<file path="src/rtl/mac_neg_pipe_pkg.sv">
// Shared cfg encodings and lane-grouping helpers for the MAC sign-to-magnitude front end.
package mac_neg_pipe_pkg;

  typedef enum logic [1:0] {
    MAC_MODE_SINGLE = 2'b00,
    MAC_MODE_DUAL   = 2'b01,
    MAC_MODE_QUAD   = 2'b10,
    MAC_MODE_RSVD   = 2'b11
  } mac_mode_e;

  localparam int unsigned MAC_CFG_SIGNED_BIT = 3;

  // Carry from lane i into lane i+1 is allowed only when both lanes share a group.
  function automatic logic link_en(mac_mode_e mode, int unsigned i);
    return ((mode == MAC_MODE_DUAL) && (i % 2 == 0)) ||
           ((mode == MAC_MODE_QUAD) && (i % 4 != 3));
  endfunction

  // Index of the top lane of the group containing lane i.
  function automatic int unsigned group_top(mac_mode_e mode, int unsigned i);
    case (mode)
      MAC_MODE_DUAL: return i | 1;
      MAC_MODE_QUAD: return i | 3;
      default:       return i;
    endcase
  endfunction

endpackage

</file>
<file path="src/rtl/mac_neg_pipe_if.sv">
// Handshake and operand bus of mac_neg_pipe; slave is the DUT side, master the driver side.
interface mac_neg_pipe_if #(
  parameter int unsigned CW = 4,
  parameter int unsigned W  = 8,
  parameter int unsigned N  = 4
);
  logic           in_valid;
  logic           in_ready;
  logic [CW-1:0]  in_cfg;
  logic [N*W-1:0] a_in;
  logic [N*W-1:0] b_in;
  logic           out_valid;
  logic           out_ready;
  logic [CW-1:0]  out_cfg;
  logic [N*W-1:0] a_out;
  logic [N*W-1:0] b_out;
  logic [N-1:0]   neg_out;

  modport slave (
    input  in_valid, in_cfg, a_in, b_in, out_ready,
    output in_ready, out_valid, out_cfg, a_out, b_out, neg_out
  );

  modport master (
    output in_valid, in_cfg, a_in, b_in, out_ready,
    input  in_ready, out_valid, out_cfg, a_out, b_out, neg_out
  );
endinterface

</file>
<file path="src/rtl/mac_neg_group_chain.sv">
// One operand, N lanes: per-lane incrementer of the inverted lane with mode-gated carry links,
// selecting the negated or original lane according to the group sign.
module mac_neg_group_chain
  import mac_neg_pipe_pkg::*;
#(
  parameter int unsigned W = 8,
  parameter int unsigned N = 4
) (
  input  logic [N*W-1:0] x_i,
  input  mac_mode_e      mode_i,
  input  logic           signed_i,
  output logic [N*W-1:0] y_o,
  output logic [N-1:0]   sign_o
);

  logic [N-1:0]   cin;
  logic [N-1:0]   cout;
  logic [N*W-1:0] neg;

  always_comb begin
    cin    = '0;
    cout   = '0;
    neg    = '0;
    y_o    = '0;
    sign_o = '0;
    for (int unsigned i = 0; i < N; i++) begin
      // Group base lanes inject the +1; upper lanes take the carry of the lane below.
      cin[i] = (i == 0) ? 1'b1 : (link_en(mode_i, i - 1) ? cout[i-1] : 1'b1);
      {cout[i], neg[i*W +: W]} = {1'b0, ~x_i[i*W +: W]} + {{W{1'b0}}, cin[i]};
      sign_o[i] = x_i[group_top(mode_i, i)*W + W - 1];
      y_o[i*W +: W] = (signed_i && sign_o[i]) ? neg[i*W +: W] : x_i[i*W +: W];
    end
  end

endmodule

</file>
<file path="src/rtl/mac_neg_pipe.sv">
// Two-stage valid/ready pipeline converting grouped signed A/B operand lanes to magnitudes
// with a per-lane product-sign flag; cfg travels with each beat.
module mac_neg_pipe
  import mac_neg_pipe_pkg::*;
#(
  parameter int unsigned MAC_CONF_WIDTH = 4,
  parameter int unsigned MAC_MIN_WIDTH  = 8,
  parameter int unsigned NUM_LANES      = 4
) (
  input  logic         clk,
  input  logic         rst,
  mac_neg_pipe_if.slave bus
);

  localparam int unsigned W  = MAC_MIN_WIDTH;
  localparam int unsigned N  = NUM_LANES;
  localparam int unsigned CW = MAC_CONF_WIDTH;
  localparam int unsigned DW = N * W;

  logic          s1_valid_q;
  logic [CW-1:0] s1_cfg_q;
  logic [DW-1:0] s1_a_q;
  logic [DW-1:0] s1_b_q;

  logic          s2_valid_q;
  logic [CW-1:0] s2_cfg_q;
  logic [DW-1:0] s2_a_q;
  logic [DW-1:0] s2_b_q;
  logic [N-1:0]  s2_neg_q;

  logic          s1_load;
  logic          s2_load;
  mac_mode_e     s1_mode;
  logic          s1_signed;
  logic [DW-1:0] a_d;
  logic [DW-1:0] b_d;
  logic [N-1:0]  sign_a;
  logic [N-1:0]  sign_b;
  logic [N-1:0]  neg_d;

  assign s2_load     = ~s2_valid_q | bus.out_ready;
  assign s1_load     = ~s1_valid_q | s2_load;
  assign bus.in_ready = ~rst & s1_load;

  assign s1_mode   = mac_mode_e'(s1_cfg_q[1:0]);
  assign s1_signed = s1_cfg_q[MAC_CFG_SIGNED_BIT];

  mac_neg_group_chain #(.W(W), .N(N)) u_chain_a (
    .x_i      (s1_a_q),
    .mode_i   (s1_mode),
    .signed_i (s1_signed),
    .y_o      (a_d),
    .sign_o   (sign_a)
  );

  mac_neg_group_chain #(.W(W), .N(N)) u_chain_b (
    .x_i      (s1_b_q),
    .mode_i   (s1_mode),
    .signed_i (s1_signed),
    .y_o      (b_d),
    .sign_o   (sign_b)
  );

  assign neg_d = {N{s1_signed}} & (sign_a ^ sign_b);

  always_ff @(posedge clk) begin
    if (rst) begin
      s1_valid_q <= 1'b0;
      s1_cfg_q   <= '0;
      s1_a_q     <= '0;
      s1_b_q     <= '0;
      s2_valid_q <= 1'b0;
      s2_cfg_q   <= '0;
      s2_a_q     <= '0;
      s2_b_q     <= '0;
      s2_neg_q   <= '0;
    end else begin
      if (s1_load) begin
        s1_valid_q <= bus.in_valid;
        if (bus.in_valid) begin
          s1_cfg_q <= bus.in_cfg;
          s1_a_q   <= bus.a_in;
          s1_b_q   <= bus.b_in;
        end
      end
      if (s2_load) begin
        s2_valid_q <= s1_valid_q;
        if (s1_valid_q) begin
          s2_cfg_q <= s1_cfg_q;
          s2_a_q   <= a_d;
          s2_b_q   <= b_d;
          s2_neg_q <= neg_d;
        end
      end
    end
  end

  assign bus.out_valid = s2_valid_q;
  assign bus.out_cfg   = s2_cfg_q;
  assign bus.a_out     = s2_a_q;
  assign bus.b_out     = s2_b_q;
  assign bus.neg_out   = s2_neg_q;

endmodule

</file>
<file path="src/flat_wrapper.sv">
// flat-port wrapper written by rule: the top's interface ports become plain ports
module mac_neg_pipe_flat import mac_neg_pipe_pkg::*;
#(
  parameter int unsigned MAC_CONF_WIDTH = 4,
  parameter int unsigned MAC_MIN_WIDTH  = 8,
  parameter int unsigned NUM_LANES      = 4
)
  (clk, rst, bus_in_valid, bus_in_cfg, bus_a_in, bus_b_in, bus_out_ready, bus_in_ready, bus_out_valid, bus_out_cfg, bus_a_out, bus_b_out, bus_neg_out);
  mac_neg_pipe_if #(.CW(4), .W((8)), .N((4))) bus_i ();
  input  logic clk;
  input  logic rst;
  input wire logic [$bits(bus_i.in_valid)-1:0] bus_in_valid;
  input wire logic [$bits(bus_i.in_cfg)-1:0] bus_in_cfg;
  input wire logic [$bits(bus_i.a_in)-1:0] bus_a_in;
  input wire logic [$bits(bus_i.b_in)-1:0] bus_b_in;
  input wire logic [$bits(bus_i.out_ready)-1:0] bus_out_ready;
  output wire logic [$bits(bus_i.in_ready)-1:0] bus_in_ready;
  output wire logic [$bits(bus_i.out_valid)-1:0] bus_out_valid;
  output wire logic [$bits(bus_i.out_cfg)-1:0] bus_out_cfg;
  output wire logic [$bits(bus_i.a_out)-1:0] bus_a_out;
  output wire logic [$bits(bus_i.b_out)-1:0] bus_b_out;
  output wire logic [$bits(bus_i.neg_out)-1:0] bus_neg_out;
  assign bus_i.in_valid = bus_in_valid;
  assign bus_i.in_cfg = bus_in_cfg;
  assign bus_i.a_in = bus_a_in;
  assign bus_i.b_in = bus_b_in;
  assign bus_i.out_ready = bus_out_ready;
  assign bus_in_ready = bus_i.in_ready;
  assign bus_out_valid = bus_i.out_valid;
  assign bus_out_cfg = bus_i.out_cfg;
  assign bus_a_out = bus_i.a_out;
  assign bus_b_out = bus_i.b_out;
  assign bus_neg_out = bus_i.neg_out;
  mac_neg_pipe #(.MAC_CONF_WIDTH(MAC_CONF_WIDTH), .MAC_MIN_WIDTH(MAC_MIN_WIDTH), .NUM_LANES(NUM_LANES)) u_core (.clk(clk), .rst(rst), .bus(bus_i));
endmodule
</file>
<file path="config.mk">
export PLATFORM = asap7
export DESIGN_NAME = mac_neg_pipe_flat
export DESIGN_NICKNAME = d
export VERILOG_FILES = /design/src/rtl/mac_neg_pipe_pkg.sv /design/src/rtl/mac_neg_pipe_if.sv /design/src/rtl/mac_neg_group_chain.sv /design/src/rtl/mac_neg_pipe.sv /design/src/flat_wrapper.sv
export SDC_FILE = /design/constraint.sdc
export NUM_CORES = 1
export LEC_CHECK = 0
export ABC_AREA = 1
export BUFFER_PORTS_ARGS = -buffer_cell BUFx4_ASAP7_75t_R
export CAP_MARGIN = 20
export CORE_ASPECT_RATIO = 0.9
export CORE_MARGIN = 1.5
export CORE_UTILIZATION = 59
export CORNER = BC
export DETAILED_ROUTE_END_ITERATION = 10
export PLACE_DENSITY = 0.85
export SLEW_MARGIN = 20
export SYNTH_ARGS = -nofsm -noshare
export SYNTH_HDL_FRONTEND = slang
export SYNTH_SLANG_ARGS = --single-unit
</file>
<file path="constraint.sdc">
# times in ps, capacitances in fF
create_clock -name clk -period 450 [get_ports clk]
set_clock_uncertainty 20 [all_clocks]
set_input_delay 90 -clock clk [delete_from_list [all_inputs] [get_ports clk]]
set_output_delay 90 -clock clk [all_outputs]
set_load 1 [all_outputs]
</file>
<file path="asap7_excerpts/config.mk">
# Excerpt of asap7/config.mk
# The design's config.mk overrides what is set with ?=.
export DONT_USE_CELLS          = *x1p*_ASAP7* *xp*_ASAP7*
export DONT_USE_CELLS          += SDF* ICG*
export MIN_ROUTING_LAYER       ?= M2
export MIN_CLK_ROUTING_LAYER   ?= M4
export MAX_ROUTING_LAYER       ?= M7
</file>
<file path="asap7_excerpts/tech.lef">
# Excerpt of asap7/lef/asap7_tech_1x_201209.lef
LAYER M2
  TYPE ROUTING ;
  DIRECTION HORIZONTAL ;
  WIDTH 0.018 ;
  PITCH 0.045 0.036 ;
END M2
LAYER M3
  TYPE ROUTING ;
  DIRECTION VERTICAL ;
  PITCH 0.036 ;
  WIDTH 0.018 ;
END M3
LAYER M4
  TYPE ROUTING ;
  DIRECTION HORIZONTAL ;
  PITCH 0.048 ;
  WIDTH 0.024 ;
END M4
LAYER M5
  TYPE ROUTING ;
  DIRECTION VERTICAL ;
  PITCH 0.048 ;
  WIDTH 0.024 ;
END M5
LAYER M6
  TYPE ROUTING ;
  DIRECTION HORIZONTAL ;
  PITCH 0.064 ;
  WIDTH 0.032 ;
END M6
LAYER M7
  TYPE ROUTING ;
  DIRECTION VERTICAL ;
  PITCH 0.064 ;
  WIDTH 0.032 ;
  TYPE ROUTING ;
  DIRECTION VERTICAL ;
END M7
# Excerpt of asap7/lef/asap7sc7p5t_28_R_1x_220121a.lef
SITE asap7sc7p5t
  CLASS CORE ;
  SIZE 0.054 BY 0.270 ;
END asap7sc7p5t
</file>
<file path="asap7_excerpts/setRC.tcl">
# Excerpt of asap7/setRC.tcl
# kohm/um and fF/um, for estimates until the routed wires are extracted.
set_layer_rc -layer M2 -resistance 4.62311E-02 -capacitance 1.84542E-01
set_layer_rc -layer M3 -resistance 3.63251E-02 -capacitance 1.53955E-01
set_layer_rc -layer M4 -resistance 2.03083E-02 -capacitance 1.89434E-01
set_layer_rc -layer M5 -resistance 1.93005E-02 -capacitance 1.71593E-01
set_layer_rc -layer M6 -resistance 1.18619E-02 -capacitance 1.76146E-01
set_layer_rc -layer M7 -resistance 1.25311E-02 -capacitance 1.47030E-01
set_wire_rc -signal -resistance 3.23151E-02 -capacitance 1.73323E-01
set_wire_rc -clock -resistance 5.13971E-02 -capacitance 1.44549E-01
</file>
<file path="asap7_excerpts/cells.lib">
/* Parts of the Liberty data used for synthesis and timing (excerpt, values as in the source). It
   holds, for a selection of cell families, the type with the most instances after synthesis (run
   1). It also covers part of the worst setup path after layout (run 1). Some of that path's arcs
   have their delay table, in full. All files have the units and conditions of the first. Everything
   else is left out. */
/* asap7/lib/NLDM/asap7sc7p5t_INVBUF_RVT_FF_nldm_220122.lib.gz */
library (asap7sc7p5t_INVBUF_RVT_FF_nldm_211120) {
  delay_model : table_lookup;
  capacitive_load_unit (1,ff);
  leakage_power_unit : "1pW";
  time_unit : "1ps";
  voltage_unit : "1V";
  nom_temperature : 0;
  nom_voltage : 0.77;
  operating_conditions (PVT_0P77V_0C) {
    process : 1;
    temperature : 0;
    voltage : 0.77;
  }
  cell (BUFx2_ASAP7_75t_R) {
    area : 0.0729;
    leakage_power () {
      value : 86.9786;
    }
    pin (Y) {
      direction : output;
      function : "A";
      max_capacitance : 92.16;
    }
    pin (A) {
      direction : input;
      capacitance : 0.577042;
    }
  }
  cell (INVx1_ASAP7_75t_R) {
    area : 0.04374;
    leakage_power () {
      value : 32.6162;
    }
    pin (Y) {
      direction : output;
      function : "!A";
      max_capacitance : 46.08;
    }
    pin (A) {
      direction : input;
      capacitance : 0.683716;
    }
  }
}
/* asap7/lib/NLDM/asap7sc7p5t_OA_RVT_FF_nldm_211120.lib.gz */
library (asap7sc7p5t_OA_RVT_FF_nldm_211120) {
  lu_table_template (delay_template_7x7_x1) {
    variable_1 : input_net_transition;
    variable_2 : total_output_net_capacitance;
  }
  cell (OA21x2_ASAP7_75t_R) {
    area : 0.10206;
    leakage_power () {
      value : 118.393;
    }
    pin (Y) {
      direction : output;
      function : "(A1 * B) + (A2 * B)";
      max_capacitance : 92.16;
    }
    pin (A1) {
      direction : input;
      capacitance : 0.618357;
    }
    pin (A2) {
      direction : input;
      capacitance : 0.64849;
    }
    pin (B) {
      direction : input;
      capacitance : 0.636321;
    }
  }
  cell (OAI21x1_ASAP7_75t_R) {
    area : 0.11664;
    pin (Y) {
      direction : output;
      function : "(!A1 * !A2) + (!B)";
      max_capacitance : 46.08;
      timing () {
        related_pin : "A2";
        timing_sense : negative_unate;
        timing_type : combinational;
        cell_fall (delay_template_7x7_x1) {
          index_1 ("5, 10, 20, 40, 80, 160, 320");
          index_2 ("0.72, 1.44, 2.88, 5.76, 11.52, 23.04, 46.08");
          values ( \
            "6.1407, 7.62529, 10.5357, 16.291, 27.7669, 50.6991, 96.5487", \
            "7.03989, 8.62288, 11.5487, 17.3292, 28.7951, 51.7664, 97.5718", \
            "8.36556, 10.1542, 13.3661, 19.3591, 30.8321, 53.7934, 99.5353", \
            "10.1684, 12.3779, 16.1787, 22.8269, 34.9538, 57.8568, 103.512", \
            "12.2802, 15.118, 19.957, 28.0669, 41.8763, 65.9036, 111.606", \
            "14.4928, 18.3007, 24.6923, 35.2034, 52.0272, 79.6169, 127.832", \
            "16.2646, 21.3055, 29.7408, 43.5864, 65.4117, 99.0525, 155.253" \
          );
        }
      }
    }
    pin (A1) {
      direction : input;
      capacitance : 1.23921;
    }
    pin (A2) {
      direction : input;
      capacitance : 1.07892;
    }
    pin (B) {
      direction : input;
      capacitance : 1.37889;
    }
  }
}
/* asap7/lib/NLDM/asap7sc7p5t_SIMPLE_RVT_FF_nldm_211120.lib.gz */
library (asap7sc7p5t_SIMPLE_RVT_FF_nldm_250407) {
  lu_table_template (delay_template_7x7) {
    variable_1 : input_net_transition;
    variable_2 : total_output_net_capacitance;
  }
  cell (NAND2x1_ASAP7_75t_R) {
    area : 0.08748;
    cell_leakage_power : 73.0228;
    leakage_power () {
      value : 73.0228;
    }
    pin (Y) {
      direction : output;
      function : "(!A) + (!B)";
      max_capacitance : 46.08;
      timing () {
        related_pin : "B";
        timing_sense : negative_unate;
        timing_type : combinational;
        cell_fall (delay_template_7x7) {
          index_1 ("5, 10, 20, 40, 80, 160, 320");
          index_2 ("0.72, 1.44, 2.88, 5.76, 11.52, 23.04, 46.08");
          values ( \
            "5.07962, 6.60964, 9.56679, 15.401, 26.994, 50.1675, 96.4414", \
            "6.2146, 8.04685, 11.0664, 16.9149, 28.5445, 51.6913, 98.0291", \
            "7.52647, 9.95867, 13.8238, 19.9753, 31.6101, 54.7895, 101.113", \
            "9.01385, 12.2779, 17.3905, 25.3686, 37.7962, 60.9974, 107.375", \
            "10.4924, 14.7092, 21.5665, 32.2384, 48.427, 73.4517, 119.847", \
            "11.2839, 16.9624, 26.0131, 40.2937, 61.8858, 94.5008, 144.766", \
            "10.0819, 17.6799, 29.8127, 48.5209, 77.6413, 121.129, 186.739" \
          );
        }
      }
    }
    pin (A) {
      direction : input;
      capacitance : 1.07898;
    }
    pin (B) {
      direction : input;
      capacitance : 1.08055;
    }
  }
}
/* asap7/lib/NLDM/asap7sc7p5t_SEQ_RVT_FF_nldm_220123.lib */
library (asap7sc7p5t_SEQ_RVT_FF_nldm_220123) {
  cell (DFFHQNx1_ASAP7_75t_R) {
    area : 0.2916;
    leakage_power () {
      value : 150.698;
    }
    pin (QN) {
      direction : output;
      function : "IQN";
      max_capacitance : 46.08;
    }
    pin (CLK) {
      direction : input;
      capacitance : 0.52201;
    }
    pin (D) {
      direction : input;
      capacitance : 0.62135;
    }
    ff (IQN,IQNN) {
      clocked_on : "CLK";
      next_state : "!D";
    }
  }
}
</file>
## After elaboration in Yosys (flattened, before gate mapping)

Cells that the tools add are included.

- Reduce and logical (&&, ||, !) cells: 12
- Shift operators: 0
- Equality and inequality tests: 2
- Magnitude comparators: 3
- Bitwise operators: 16
- Divide/modulo/power cells: 0
- Add/sub/neg operators: 14
- Muxes and demuxes: 29
- $mul: 0

Operators with widths:

| kind | number |
|---|---|
| $add A32 B4 Y32 const B | 3 |
| $lt A32 B6 Y1 const B | 3 |
| $sub A32 B1 Y32 const B | 3 |
| $mux W8 | 8 |
| $not A8 Y8 | 8 |
| $add A8 B1 Y9 | 4 |
| $bmux W1 S5 | 6 |
| $add A8 B1 Y9 const B | 2 |
| $add A8 B1 Y8 | 2 |
| $mux W1 | 13 |
| $logic_and A1 B1 Y1 | 8 |
| $and A4 B4 Y4 | 1 |
| $pmux W2 S2 | 1 |
| $reduce_and A2 Y1 | 2 |
| $xor A4 B4 Y4 | 1 |
| $not A1 Y1 | 3 |
| $eq A2 B1 Y1 const B | 1 |
| $eq A2 B2 Y1 const B | 1 |
| $mux W2 | 1 |
| $or A1 B1 Y1 | 2 |
| $reduce_or A2 Y1 | 1 |
| $and A1 B1 Y1 | 1 |
| $logic_or A1 B1 Y1 | 1 |

- Output and inout bits: 74
- ROM bits: 0
- Input bits: 72
- Latch bits: 0
- Memories kept: 0
- RAM bits: 0
- Bits in registers: 142

## Longest topological paths before layout

Gate-level depths: netlist (run 1).

- Word-level depth: 9
- Mapped depth: 14

## Modules after synthesis

From an unflattened synthesis (run 1), not the netlist that was laid out.

- Cells, all modules: 953
- Area total of the unflattened synthesis: 118.812 um^2

By module, submodules not included:

| module | area each (um^2) | cells an instance | instances | seq. area each (um^2) |
|---|---|---|---|---|
| mac_neg_pipe | 91.460 | 696 | 1 | 41.407 |
| mac_neg_group_chain (u_core.u_chain_a) | 13.793 | 131 | 1 | 0.000 |
| mac_neg_group_chain (u_core.u_chain_b) | 13.559 | 126 | 1 | 0.000 |

## Worst setup path before layout (run 1)

Ideal clock, no wire load.

- Path kind: reg-to-reg
- From: register u_core.s1_cfg_q[0]
- To: register u_core.s2_a_q[25] (netlist: u_core.bus.a_out[25])
- Data required time: 414.9 ps
- Slack: 150.7 ps
- Cell stages (with the launch flop): 13
- Path buffers: 0
- Arrival: 264.2 ps
- Clock period less this slack: 299.3 ps
- Setup time: 15.1 ps
- Cells stage by stage: DFFHQNx1 XNOR2x2 INVx4 AOI21x1 NAND3x1 OAI21x1 NAND3x2 NOR2x2 AOI21x1 NOR2x2 NOR2x1 XOR2x1 OA21x2

- Word-level cells in the longest chain between the ends: 9
- Elaborated cells on any way between the ends: 10

Ends and longest elaborated chain:

| what | RTL line | RTL |
|---|---|---|
| start: declaration | mac_neg_pipe.sv:21 | `logic [CW-1:0] s1_cfg_q;` |
| start signal: assignment | mac_neg_pipe.sv:81 | `s1_cfg_q <= bus.in_cfg;` |
| $eq A2 B1 Y1 / $eq A2 B2 Y1 (equally long branches) | -- |  |
| $logic_or A1 B1 Y1 | mac_neg_pipe_pkg.sv:15 | `return ((mode == MAC_MODE_DUAL) && (i % 2 == 0)) \|\|` |
| $mux W1 | mac_neg_group_chain.sv:28 | `cin[i] = (i == 0) ? 1'b1 : (link_en(mode_i, i - 1) ? cout[i-1] : 1'b1);` |
| $add A8 B1 Y9 | mac_neg_group_chain.sv:29 | `{cout[i], neg[i*W +: W]} = {1'b0, ~x_i[i*W +: W]} + {{W{1'b0}}, cin[i]};` |
| $mux W1 | mac_neg_group_chain.sv:28 |  |
| $add A8 B1 Y9 | mac_neg_group_chain.sv:29 |  |
| $mux W1 (*) | mac_neg_group_chain.sv:28 |  |
| $add A8 B1 Y8 (*) | mac_neg_group_chain.sv:29 |  |
| $mux W8 (*) | mac_neg_group_chain.sv:31 | `y_o[i*W +: W] = (signed_i && sign_o[i]) ? neg[i*W +: W] : x_i[i*W +: W];` |
| end signal: assignment | mac_neg_pipe.sv:74 | `s2_a_q <= '0;` |
| end signal: assignment | mac_neg_pipe.sv:90 | `s2_a_q <= a_d;` |
| end: declaration | mac_neg_pipe.sv:27 | `logic [DW-1:0] s2_a_q;` |

Every way passes the cells marked *; elsewhere a longest branch is shown, timed or not.
A chain may end at the register's enable or synchronous reset.

## Worst setup path after layout (run 1)

- From: register u_core.s1_cfg_q[0]
- To: register u_core.s2_a_q[27] (netlist: u_core.bus.a_out[27])

The elaborated chain is that of the path after synthesis.

## Cells and area after synthesis (run 1), for the excerpt's cell types

Instances and area:

| cell type | number | area of all instances (um^2) |
|---|---|---|
| DFFHQNx1 | 142 | 41.407 |
| INVx1 | 128 | 5.599 |
| OA21x2 | 116 | 11.839 |
| NAND2x1 | 98 | 8.573 |
| BUFx2 | 46 | 3.353 |
| OAI21x1 | 10 | 1.166 |
| types not in the excerpt (19) | 290 | 33.680 |
| all cells | 830 | 105.618 |

## Slew, load and delay along the final worst setup path (run 1)

Loads are pin plus wire capacitance. Wire resistance can move a delay away from a plain table lookup.

- Path kind: reg-to-reg
- Clock arrival at the launching flip-flop: 62.2 ps

Arcs:

| cell type | timing arc | transitions | wire delay to the input (ps) | input slew (ps) | fanout | load (fF) | arc delay (ps) |
|---|---|---|---|---|---|---|---|
| DFFHQNx1 | CLK -> QN | rise -> rise | 0.0 | 11.8 | 4 | 4.21 | 48.6 |
| XNOR2x2 | A -> Y | rise -> fall | 0.2 | 34.4 | 6 | 8.80 | 40.9 |
| INVx4 | A -> Y | fall -> rise | 0.6 | 28.2 | 8 | 9.09 | 15.4 |
| AOI21x1 | A1 -> Y | rise -> fall | 1.2 | 22.0 | 5 | 5.43 | 20.7 |
| NAND3x1 | A -> Y | fall -> rise | 0.5 | 31.0 | 2 | 2.29 | 19.2 |
| OAI21x1 | A2 -> Y | rise -> fall | 0.2 | 23.2 | 3 | 5.11 | 18.2 |
| NAND3x2 | A -> Y | fall -> rise | 0.8 | 33.9 | 3 | 4.17 | 19.5 |
| NOR2x2 | B -> Y | rise -> fall | 0.4 | 28.2 | 2 | 1.97 | 10.9 |
| AOI21x1 | A2 -> Y | fall -> rise | 0.3 | 12.2 | 3 | 5.08 | 20.2 |
| NOR2x2 | B -> Y | rise -> fall | 0.6 | 38.2 | 3 | 3.23 | 14.9 |
| NAND2x1 | B -> Y | fall -> rise | 0.3 | 17.6 | 2 | 2.43 | 15.0 |
| NAND2x1 | B -> Y | rise -> fall | 0.2 | 20.0 | 2 | 1.79 | 10.9 |
| OR2x2 | B -> Y | fall -> fall | 0.1 | 15.1 | 1 | 1.14 | 18.7 |
| AOI21x1 | A2 -> Y | fall -> rise | 0.1 | 7.3 | 1 | 0.74 | 8.2 |

- Arrival: 349.0 ps
- Data required time: 480.5 ps
- Slack: 131.5 ps

==> qor.csv, run 1 <==
metric,value,unit
status,"finished, final reports clean",
"delay-heaviest family, CP",simple AND/OR/NAND/NOR gates,
gr usage total,9.49,%
Tightest Pin Transition,137,ps
PortBufs,145,
GRT Residual Overflow,0,
Final TNS setup,0,ps
max-slew violations,0,
CTS tree,built,
Reg2Reg Setup Slack,132,ps
Post-Route WL,2100,um
top cell type's share of synthesized area,39.2,%
Avg WL per Cell,1.98,um
NumNets Final,1029,
"top cells by area, synth","DFFHQNx1 39%, OA21x2 11%, NAND2x1 8.1%",
most frequent cells in the layout,"146 x BUFx4, 142 x DFFHQNx1, 126 x INVx1",
Levels on crit path,13,
die height,15.7,um
synthesized area per cell,0.127,um^2
fmax,3.14,GHz
Worst-Skew Late Latency,63,ps
clock slew at reported path FFs,12,ps
Die ar.,268,um^2
capture point of the critical path,u_core.bus.a_out[27]$_SDFFE_PP0P_,
Critical Path AT,349,ps
Die Span X,17.1,um
Iteration-0 DRC Markers,125,
HP Class,reg2reg,
Final min period,318,ps
H-tree lvl count,4,
CTS Root Cell,BUFx4,
worst-path fanout max,8,
Mapped Cells,830,
RSZ-0062 raised after global routing,false,
fin crit share,70.8,%
hold_buf cts,0,
pin count of the biggest net entering global routing,63,
VDD IR max,0.00331,V
Netlist cell types,25,
Worst setup SP type,register,
IO Pins,146,
final core utilization,72.3,%
Vias,7276,
PwrDens,10400,nW/um^2
proportion of layout cells with a drive suffix above 1,47.4,%
Max stage delay on crit path,49,ps
hpwl dp,1530,um
Via-to-Cell Ratio,6.85,
register area share after synthesis,39.2,%
RR Startpoint,u_core.s1_cfg_q[0]$_SDFFE_PP0P_,
critical-path cell list,XNOR2x2 > INVx4 > AOI21x1 > NAND3x1 > OAI21x1 > NAND3x2 > NOR2x2 > AOI21x1 > NOR2x2 > NAND2x1 > NAND2x1 > OR2x2 > AOI21x1,
total clock sinks,142,
routability cong.,0.558,
crit end category,register,
DRC errors left,0,
Pleak,83.8,nW
critical path startpoint,u_core.s1_cfg_q[0]$_SDFFE_PP0P_,
ant diodes,0,
Max-cap violations,0,
first-pass GRT wire length,3340,um
Area growth syn-to-layout,19.4,%
core footprint,174,um^2
Bufs and invs on worst path,1,
Clock Path Buffers,2,
Layout fillers,910,
# rows,46,
post-synthesis net count,902,
Setup Crit Path Kind,reg2reg,
DR pass1 iterations,3,
critical path required time,481,ps
post-cts repair resize count,0,
Starting Density,60.6,%
"Setup Fix Bufs, Post-CTS",0,
CP most frequent cell,AOI21x1,
vias in the first global route,6841,
Slew HR,57.1,%
R2R Path End,u_core.bus.a_out[27]$_SDFFE_PP0P_,
Final Hold Fails,0,
reg2reg path depth,13,
count of warnings emitted by yosys,1,
"commonest non-fill, non-tap cell in the layout",BUFx4,
Worst path slowest cell,DFFHQNx1,
synthesized cell area,106,um^2
flip-flop and latch count after synthesis,142,
Inserted Clock Buffers,17,
Yosys top cell by area,DFFHQNx1,
Setup Viol. Count Final,0,
Detail Route Antenna Nets,0,
==> state kept, by name (all words and copies together) (netlist names) <==
| register | count |
|---|---|
| u_core.s1_a_q | 32 |
| u_core.bus.out_valid | 1 |
| u_core.bus.out_cfg | 4 |
| u_core.s1_cfg_q | 4 |
| u_core.bus.a_out | 32 |
| u_core.bus.b_out | 32 |
| u_core.bus.neg_out | 4 |
| u_core.s1_valid_q | 1 |
| u_core.s1_b_q | 32 |
==> synthesized netlist by cell type, drive strengths merged <==
master,instances
NOR3,3
OAI21,10
OR4,1
AO221,2
XNOR2,14
XOR2,41
NAND3,8
NOR2,38
DFFHQN,142
NAND2,99
AND3,11
AO21,40
AND4,1
INV,129
AOI21,35
OR2,4
AND2,22
BUF,46
OA21,116
OA211,68
==> power by group <==
part           total, mW  internal [mW]  switching, mW
Combinational      0.273          0.152          0.121
Clock              0.491          0.294          0.197
Sequential         0.547          0.517         0.0301
Total               1.31          0.963          0.348
==> worst register-to-register path: stages, from the launching register on <==
cell,delay [ps]
DFFHQNx1,49
XNOR2x2,41
INVx4,16
AOI21x1,22
NAND3x1,20
OAI21x1,18
NAND3x2,20
NOR2x2,11
AOI21x1,20
NOR2x2,15
NAND2x1,15
NAND2x1,11
OR2x2,19
AOI21x1,8
==> logic make-up after synthesis <==
family	share of synthesized area, %
buffers and inverters	8.56
flip-flops	39.2
AND/OR/NAND/NOR	16.6
AO/OA/AOI/OAI	27.3
XOR/XNOR	8.37
==> how the worst min path moves through the flow <==
stage,start,endpoint,cells after the start
global placement,u_core.bus.b_out[0]$_SDFFE_PP0P_,u_core.bus.b_out[0]$_SDFFE_PP0P_,1
detailed placement,u_core.bus.b_out[0]$_SDFFE_PP0P_,u_core.bus.b_out[0]$_SDFFE_PP0P_,1
CTS,u_core.bus.b_out[0]$_SDFFE_PP0P_,u_core.bus.b_out[0]$_SDFFE_PP0P_,1
floorplan,u_core.bus.a_out[0]$_SDFFE_PP0P_,u_core.bus.a_out[0]$_SDFFE_PP0P_,1
finish,u_core.bus.b_out[0]$_SDFFE_PP0P_,u_core.bus.b_out[0]$_SDFFE_PP0P_,1
global route,u_core.bus.b_out[0]$_SDFFE_PP0P_,u_core.bus.b_out[0]$_SDFFE_PP0P_,1
==> through the flow <==
step	power [mW]	instance area [um^2]	setup slack, ps	hold WS (ps)	std cells
global route	1.34	126	120	17.9	1062
CTS	1.31	126	134	16.7	1062
finish	1.31	126	132	16.6	1062
global placement	0.831	121	137	16.2	1030
detailed placement	0.833	121	132	16.4	1030
floorplan	0.763	106	151	15.1	830
==> area by class of cell <==
type / count / area (um^2) / area share (%)
multi-input combinational: 513 / 55.2 / 43.8
inverter: 129 / 5.72 / 4.53
timing repair buffer: 154 / 15.8 / 12.5
tap: 92 / 2.68 / 2.13
clock inverter: 6 / 0.525 / 0.416
sequential: 142 / 41.4 / 32.8
clock buffer: 26 / 4.77 / 3.78
==> routing by layer <==
| metal | share of wire, % | track usage, % | wire (um) | vias up |
|---|---|---|---|---|
| M4 | 8.8 | 3.39 | 184 | 100 |
| M7 | 0 | 0 | 0 | - |
| M3 | 47 | 18.6 | 985 | 414 |
| M6 | 0 | 0 | 0 | 0 |
| M2 | 40 | 21.1 | 837 | 3813 |
| M1 | - | - | - | 2947 |
| M5 | 4.4 | 3.02 | 92 | 2 |
Note: power is estimated with default switching activity, not from simulation.
==> run 2: changes to the inputs <==
--- a/config.mk
+++ b/config.mk
@@ -10,10 +10,10 @@
 export CAP_MARGIN = 20
 export CORE_ASPECT_RATIO = 0.9
 export CORE_MARGIN = 1.5
-export CORE_UTILIZATION = 59
+export CORE_UTILIZATION = 51
 export CORNER = BC
 export DETAILED_ROUTE_END_ITERATION = 10
-export PLACE_DENSITY = 0.85
+export PLACE_DENSITY = 0.78
 export SLEW_MARGIN = 20
 export SYNTH_ARGS = -nofsm -noshare
 export SYNTH_HDL_FRONTEND = slang
==> constraint.sdc (replaced) <==
# times in ps, capacitances in fF
create_clock -name clk -period 260 [get_ports clk]
set_clock_uncertainty 20 [all_clocks]
set_input_delay 52 -clock clk [delete_from_list [all_inputs] [get_ports clk]]
set_output_delay 52 -clock clk [all_outputs]
set_load 1 [all_outputs]
==> qor.csv, run 2 (synthesis results as in run 1) <==
metric,value,unit,change
status,finished with violations,,
failing checks,negative setup slack,,
Worst-Skew Late Latency,63,ps,about the same
vias in the first global route,7547,,+10%
Avg WL per Cell,1.85,um,-6.5%
R2R Path End,u_core.bus.a_out[27]$_SDFFE_PP0P_,,
Post-Route WL,2260,um,+7.9%
DRC errors left,0,,unchanged
CTS tree,built,,
PortBufs,145,,unchanged
reg2reg path depth,14,,+1
RSZ-0062 raised after global routing,true,,
pin count of the biggest net entering global routing,53,,-16%
H-tree lvl count,4,,unchanged
Die Span X,18.2,um,+6.2%
Inst Count DP,1107,,+7.5%
Iteration-0 DRC Markers,187,,+50%
hold path depth,3,,+2
critical path required time,292,ps,-189 ps
PwrDens,17500,nW/um^2,+68%
Critical Path AT,300,ps,-49 ps
first-pass GRT wire length,3660,um,+9.7%
Via-to-Cell Ratio,6.53,,-4.7%
hpwl dp,1630,um,+6.3%
Tightest Pin Transition,100,ps,-36.9 ps
final core utilization,68.5,%,-3.8 points
Pleak,95.9,nW,+14%
routability cong.,0.552,,-1.1%
Die ar.,303,um^2,+13%
Slew HR,68.7,%,+12 points
Area growth syn-to-layout,32.4,%,
proportion of layout cells with a drive suffix above 1,55.2,%,+7.8 points
# rows,50,,+8.7%
NumNets Final,1185,,+15%
Inserted Clock Buffers,17,,unchanged
GRT busiest layer,M2,,
dpl cell area,127,um^2,+5.4%
worst hold slack,5.99,ps,-10.7 ps
Setup Viol. Count Final,12,,+12
clock slew at reported path FFs,13,ps,about the same
total clock sinks,142,,unchanged
IO Pins,146,,unchanged
WHS Endpoint,u_core.s1_a_q[5]$_SDFFE_PP0P_,,
Vias,8001,,+10%
Detail Route Antenna Nets,0,,unchanged
Setup Crit Path Kind,reg2reg,,
Final Hold Fails,0,,unchanged
Final WS setup,-8.08,ps,-140 ps
Starting Density,51.7,%,-8.8 points
Worst setup SP type,register,,
fmax,3.73,GHz,+19%
final cell count without fillers,1225,,+15%
global routing usage on M2,21.0,%,-0.10 points
RR Startpoint,u_core.s1_a_q[0]$_SDFFE_PP0P_,,
CTS Root Cell,BUFx4,,
Max-cap violations,0,,unchanged
core footprint,204,um^2,+17%
Final min period,268,ps,-50.4 ps
ant diodes,0,,unchanged
die height,16.7,um,+6.1%
DR pass1 iterations,4,,+1
Clock Path Buffers,2,,unchanged
Post-Layout Inst Area,140,um^2,+11%
VDD IR max,0.00845,V,+160%
Reg2Reg Setup Slack,-8,ps,-140 ps
HP Class,in2reg,,
crit end category,register,,
GRT Residual Overflow,0,,unchanged
gr usage total,9.24,%,-0.25 points
most frequent cells in the layout,"146 x BUFx4, 141 x DFFHQNx1, 123 x INVx1",,
M4 Use GR,3.23,%,-0.16 points
HP Start,bus_a_in[5],,
worst-path fanout max,3,,-5
"commonest non-fill, non-tap cell in the layout",BUFx4,,
GR Layer Usage M3,18.2,%,-0.42 points
fin crit share,103,%,+32 points
max-slew violations,0,,unchanged
Final Power,2.45,mW,+86%
==> run 2: changes by cell type in the layout (fill, tap and decap cells not counted), sizes merged <==
cell  before  now
BUF      180  336
INV      135  134
==> run 2: power by group <==
group          leakage, nW  switching [mW]  total (mW)  internal [mW]
Sequential            22.9          0.0425       0.937          0.895
Clock                 5.47           0.341       0.934          0.593
Combinational         67.5           0.240       0.574          0.334
Total                 95.9           0.623        2.45           1.82
==> run 2: critical path, stage by stage (launching register included) <==
cell,delay (ps)
DFFHQNx2,47
NAND2x2,14
NOR2x2,11
NAND2x2,10
AOI21x1,11
NAND3x1,14
OAI21x1,16
NAND3x2,16
NOR2x2,11
AOI21x1,19
NOR2x2,14
NAND2x1,15
NAND2x1,10
OR2x2,19
AOI21x1,8
==> run 2: what timing repair did <==
item,4_1_cts,5_1_grt
hold buffers,70,1
endpoints found under the setup margin,18,26
setup buffers,11,5
pin swaps,25,18
gates resized for setup,4,2
endpoints found under the hold margin,70,1
==> run 2: area by class of cell <==
class | count | area, um^2
clock buffers | 26 | 5.39
clock inverters | 5 | 0.423
fillers | 1033 | 64.2
inverters | 129 | 5.76
multi-input cells | 513 | 55.3
flip-flops and latches | 142 | 41.4
well taps | 100 | 2.92
repair buffers | 310 | 28.7
==> run 2: worst max-delay path by stage <==
stage	startpoint	end	slack [ps]	cells past startpoint
after floorplan	u_core.s1_cfg_q[1]$_SDFFE_PP0P_	u_core.bus.a_out[25]$_SDFFE_PP0P_	-37	12
after global placement	u_core.s1_a_q[0]$_SDFFE_PP0P_	u_core.bus.a_out[25]$_SDFFE_PP0P_	-20	13
after detailed placement	u_core.s1_a_q[0]$_SDFFE_PP0P_	u_core.bus.a_out[25]$_SDFFE_PP0P_	-25	13
after CTS	u_core.s1_a_q[0]$_SDFFE_PP0P_	u_core.bus.a_out[27]$_SDFFE_PP0P_	-15	14
after global routing	u_core.s1_a_q[0]$_SDFFE_PP0P_	u_core.bus.a_out[27]$_SDFFE_PP0P_	-18	14
final	u_core.s1_a_q[0]$_SDFFE_PP0P_	u_core.bus.a_out[27]$_SDFFE_PP0P_	-8	14
==> run 2: metrics by stage <==
stage	TNS, ps	setup WS [ps]
2_1_floorplan	-390	-37.0
3_3_place_gp	-191	-19.7
3_5_place_dp	-261	-24.8
4_1_cts	-154	-15.0
5_1_grt	-224	-18.2
6_report	-44.7	-8.08
==> run 2: per-layer routing <==
layer / share of wire [%] / wire [um]
M2: 40 / 896
M3: 47 / 1070
M4: 9.8 / 221
M5: 3.5 / 79
M6: 0 / 0
M7: 0 / 0
==> run 3: changes to the inputs <==
--- a/config.mk
+++ b/config.mk
@@ -14,6 +14,7 @@
 export CORNER = BC
 export DETAILED_ROUTE_END_ITERATION = 10
 export PLACE_DENSITY = 0.78
+export RECOVER_POWER = 25
 export SLEW_MARGIN = 20
 export SYNTH_ARGS = -nofsm -noshare
 export SYNTH_HDL_FRONTEND = slang
==> constraint.sdc (replaced) <==
# times in ps, capacitances in fF
create_clock -name clk -period 230 [get_ports clk]
set_clock_uncertainty 20 [all_clocks]
set_input_delay 46 -clock clk [delete_from_list [all_inputs] [get_ports clk]]
set_output_delay 46 -clock clk [all_outputs]
set_load 1 [all_outputs]
==> qor.csv, run 3 (synthesis results as in run 1) <==
metric,value,unit,change
core footprint,204,um^2,unchanged
hold path depth,3,,unchanged
Worst-Skew Late Latency,62,ps,about the same
DR pass1 iterations,4,,unchanged
Setup Viol. Count Final,48,,+36
final core utilization,72.7,%,+4.2 points
Tightest Pin Transition,69.8,ps,-30.5 ps
Final WS setup,-42.9,ps,-34.8 ps
PwrDens,17900,nW/um^2,+2.4%
reg2reg path depth,14,,unchanged
Starting Density,51.7,%,unchanged
crit end category,register,,
RR Startpoint,u_core.s1_a_q[0]$_SDFFE_PP0P_,,
wl on M2,925,um,+3.2%
Pleak,104,nW,+8.4%
critical path required time,261,ps,-30 ps
most frequent cells in the layout,"145 x BUFx4, 141 x DFFHQNx1, 128 x BUFx2",,
Worst path slowest cell,DFFHQNx2,,
Inserted Clock Buffers,17,,unchanged
CTS Root Cell,BUFx4,,
Clock Path Buffers,2,,unchanged
# rows,50,,unchanged
RSZ-0062 raised after global routing,true,,
CTS tree,built,,
"commonest non-fill, non-tap cell in the layout",BUFx4,,
Iteration-0 DRC Markers,142,,-24%
clock slew at reported path FFs,12,ps,about the same
PortBufs,145,,unchanged
proportion of layout cells with a drive suffix above 1,60.2,%,+5.0 points
gr usage total,9.58,%,+0.34 points
Final min period,273,ps,+4.82 ps
Reg2Reg Setup Slack,-43,ps,-35 ps
first-pass GRT wire length,3790,um,+3.4%
die height,16.7,um,unchanged
worst-path fanout max,3,,unchanged
WL M4,200,um,-9.5%
Max-cap violations,0,,unchanged
NumNets Final,1276,,+7.7%
Die Span X,18.2,um,unchanged
hpwl dp,1700,um,+4.6%
Area growth syn-to-layout,40.5,%,
fin crit share,119,%,+16 points
final cell count without fillers,1315,,+7.3%
Final Power,2.66,mW,+8.7%
Setup Crit Path Kind,reg2reg,,
Critical Path AT,304,ps,+4 ps
Worst setup SP type,register,,
Slew HR,78.2,%,+9.5 points
M3 wire len,1200,um,+12%
Max stage delay on crit path,46,ps,about the same
vias in the first global route,7843,,+3.9%
WHS Endpoint,u_core.s1_cfg_q[3]$_SDFFE_PP0P_,,
Avg WL per Cell,1.82,um,-1.3%
total clock sinks,142,,unchanged
VDD IR max,0.00760,V,-10%
max-slew violations,0,,unchanged
ant diodes,0,,unchanged
post-place setup slack,-48.8,ps,-24.0 ps
Final Hold Fails,0,,unchanged
GRT Residual Overflow,0,,unchanged
routability cong.,0.550,,-0.49%
Inst Count DP,1135,,+2.5%
critical-path cell list,NAND2x2 > NOR2x2 > NAND2x2 > AOI21x1 > NAND3x1 > OAI21x1 > NAND3x2 > NOR2x2 > AOI21x1 > NOR2x2 > NAND2x1 > NAND2x1 > OR2x2 > AOI21x1,,
IO Pins,146,,unchanged
Vias,8497,,+6.2%
Detail Route Antenna Nets,0,,unchanged
Via-to-Cell Ratio,6.46,,-1.1%
pin count of the biggest net entering global routing,48,,-9.4%
status,finished with violations,,
Post-Route WL,2400,um,+5.9%
HP Start,bus_in_cfg[3],,
H-tree lvl count,4,,unchanged
HP Class,in2reg,,
Layout fillers,952,,-7.8%
R2R Path End,u_core.bus.a_out[27]$_SDFFE_PP0P_,,
Die ar.,303,um^2,unchanged
DRC errors left,0,,unchanged
fmax,3.66,GHz,-1.8%
failing checks,negative setup slack,,
## run 3: through the flow
stage | hold slack (ps) | setup TNS (ps) | area, um^2
6_report | 2.99 | -1077 | 148
5_1_grt | 0.0530 | -1489 | 148
4_1_cts | 0.00133 | -993 | 145
3_5_place_dp | 16.7 | -1315 | 131
3_3_place_gp | 16.0 | -1226 | 131
2_1_floorplan | 15.1 | -1187 | 106
## run 3: cell type report
class / count / area (um^2) / share of cell area (%)
clock inverters: 9 / 0.758 / 0.511
well taps: 100 / 2.92 / 1.96
clock buffers: 21 / 3.86 / 2.60
flip-flops and latches: 142 / 41.4 / 27.9
repair buffers: 401 / 37.1 / 25.0
multi-input cells: 513 / 56.4 / 38.0
inverters: 129 / 5.96 / 4.02
## run 3: report_power, final
group / internal (mW) / switching [mW]
combinational: 0.433 / 0.302
sequential: 1.01 / 0.0434
clock: 0.483 / 0.384
total: 1.93 / 0.729
## run 3: timing repair
item                                    CTS  global route
setup buffers                            20            12
gates cloned                              0             0
resized for setup                        22            16
pin swaps                                34            29
hold buffers                             95            29
endpoints found under the hold margin    69            29
endpoints found under the setup margin   59            61
## run 3: routing by layer
metal | share of wire, % | track usage [%]
M2 | 39 | 21.2
M6 | 0 | 0
M5 | 3.0 | 2.51
M3 | 50 | 19.6
M7 | 0 | 0
M4 | 8.3 | 3.18
## run 3: worst max-delay path by stage
stage	start	endpoint	slack (ps)	cells past startpoint
after global placement	u_core.s1_a_q[0]$_SDFFE_PP0P_	u_core.bus.a_out[25]$_SDFFE_PP0P_	-46	13
after detailed placement	u_core.s1_a_q[0]$_SDFFE_PP0P_	u_core.bus.a_out[25]$_SDFFE_PP0P_	-49	13
final	u_core.s1_a_q[0]$_SDFFE_PP0P_	u_core.bus.a_out[27]$_SDFFE_PP0P_	-43	14
after floorplan	u_core.s1_cfg_q[1]$_SDFFE_PP0P_	u_core.bus.a_out[25]$_SDFFE_PP0P_	-67	12
after global routing	u_core.s1_a_q[0]$_SDFFE_PP0P_	u_core.bus.a_out[27]$_SDFFE_PP0P_	-53	14
after CTS	u_core.s1_a_q[0]$_SDFFE_PP0P_	u_core.bus.a_out[27]$_SDFFE_PP0P_	-42	14
## run 3: worst max-delay path, delay by kind of cell (launching register included)
kind / cells / cell delay (ps)
compound gates: 4 / 54
flops: 1 / 46
simple gates: 10 / 139
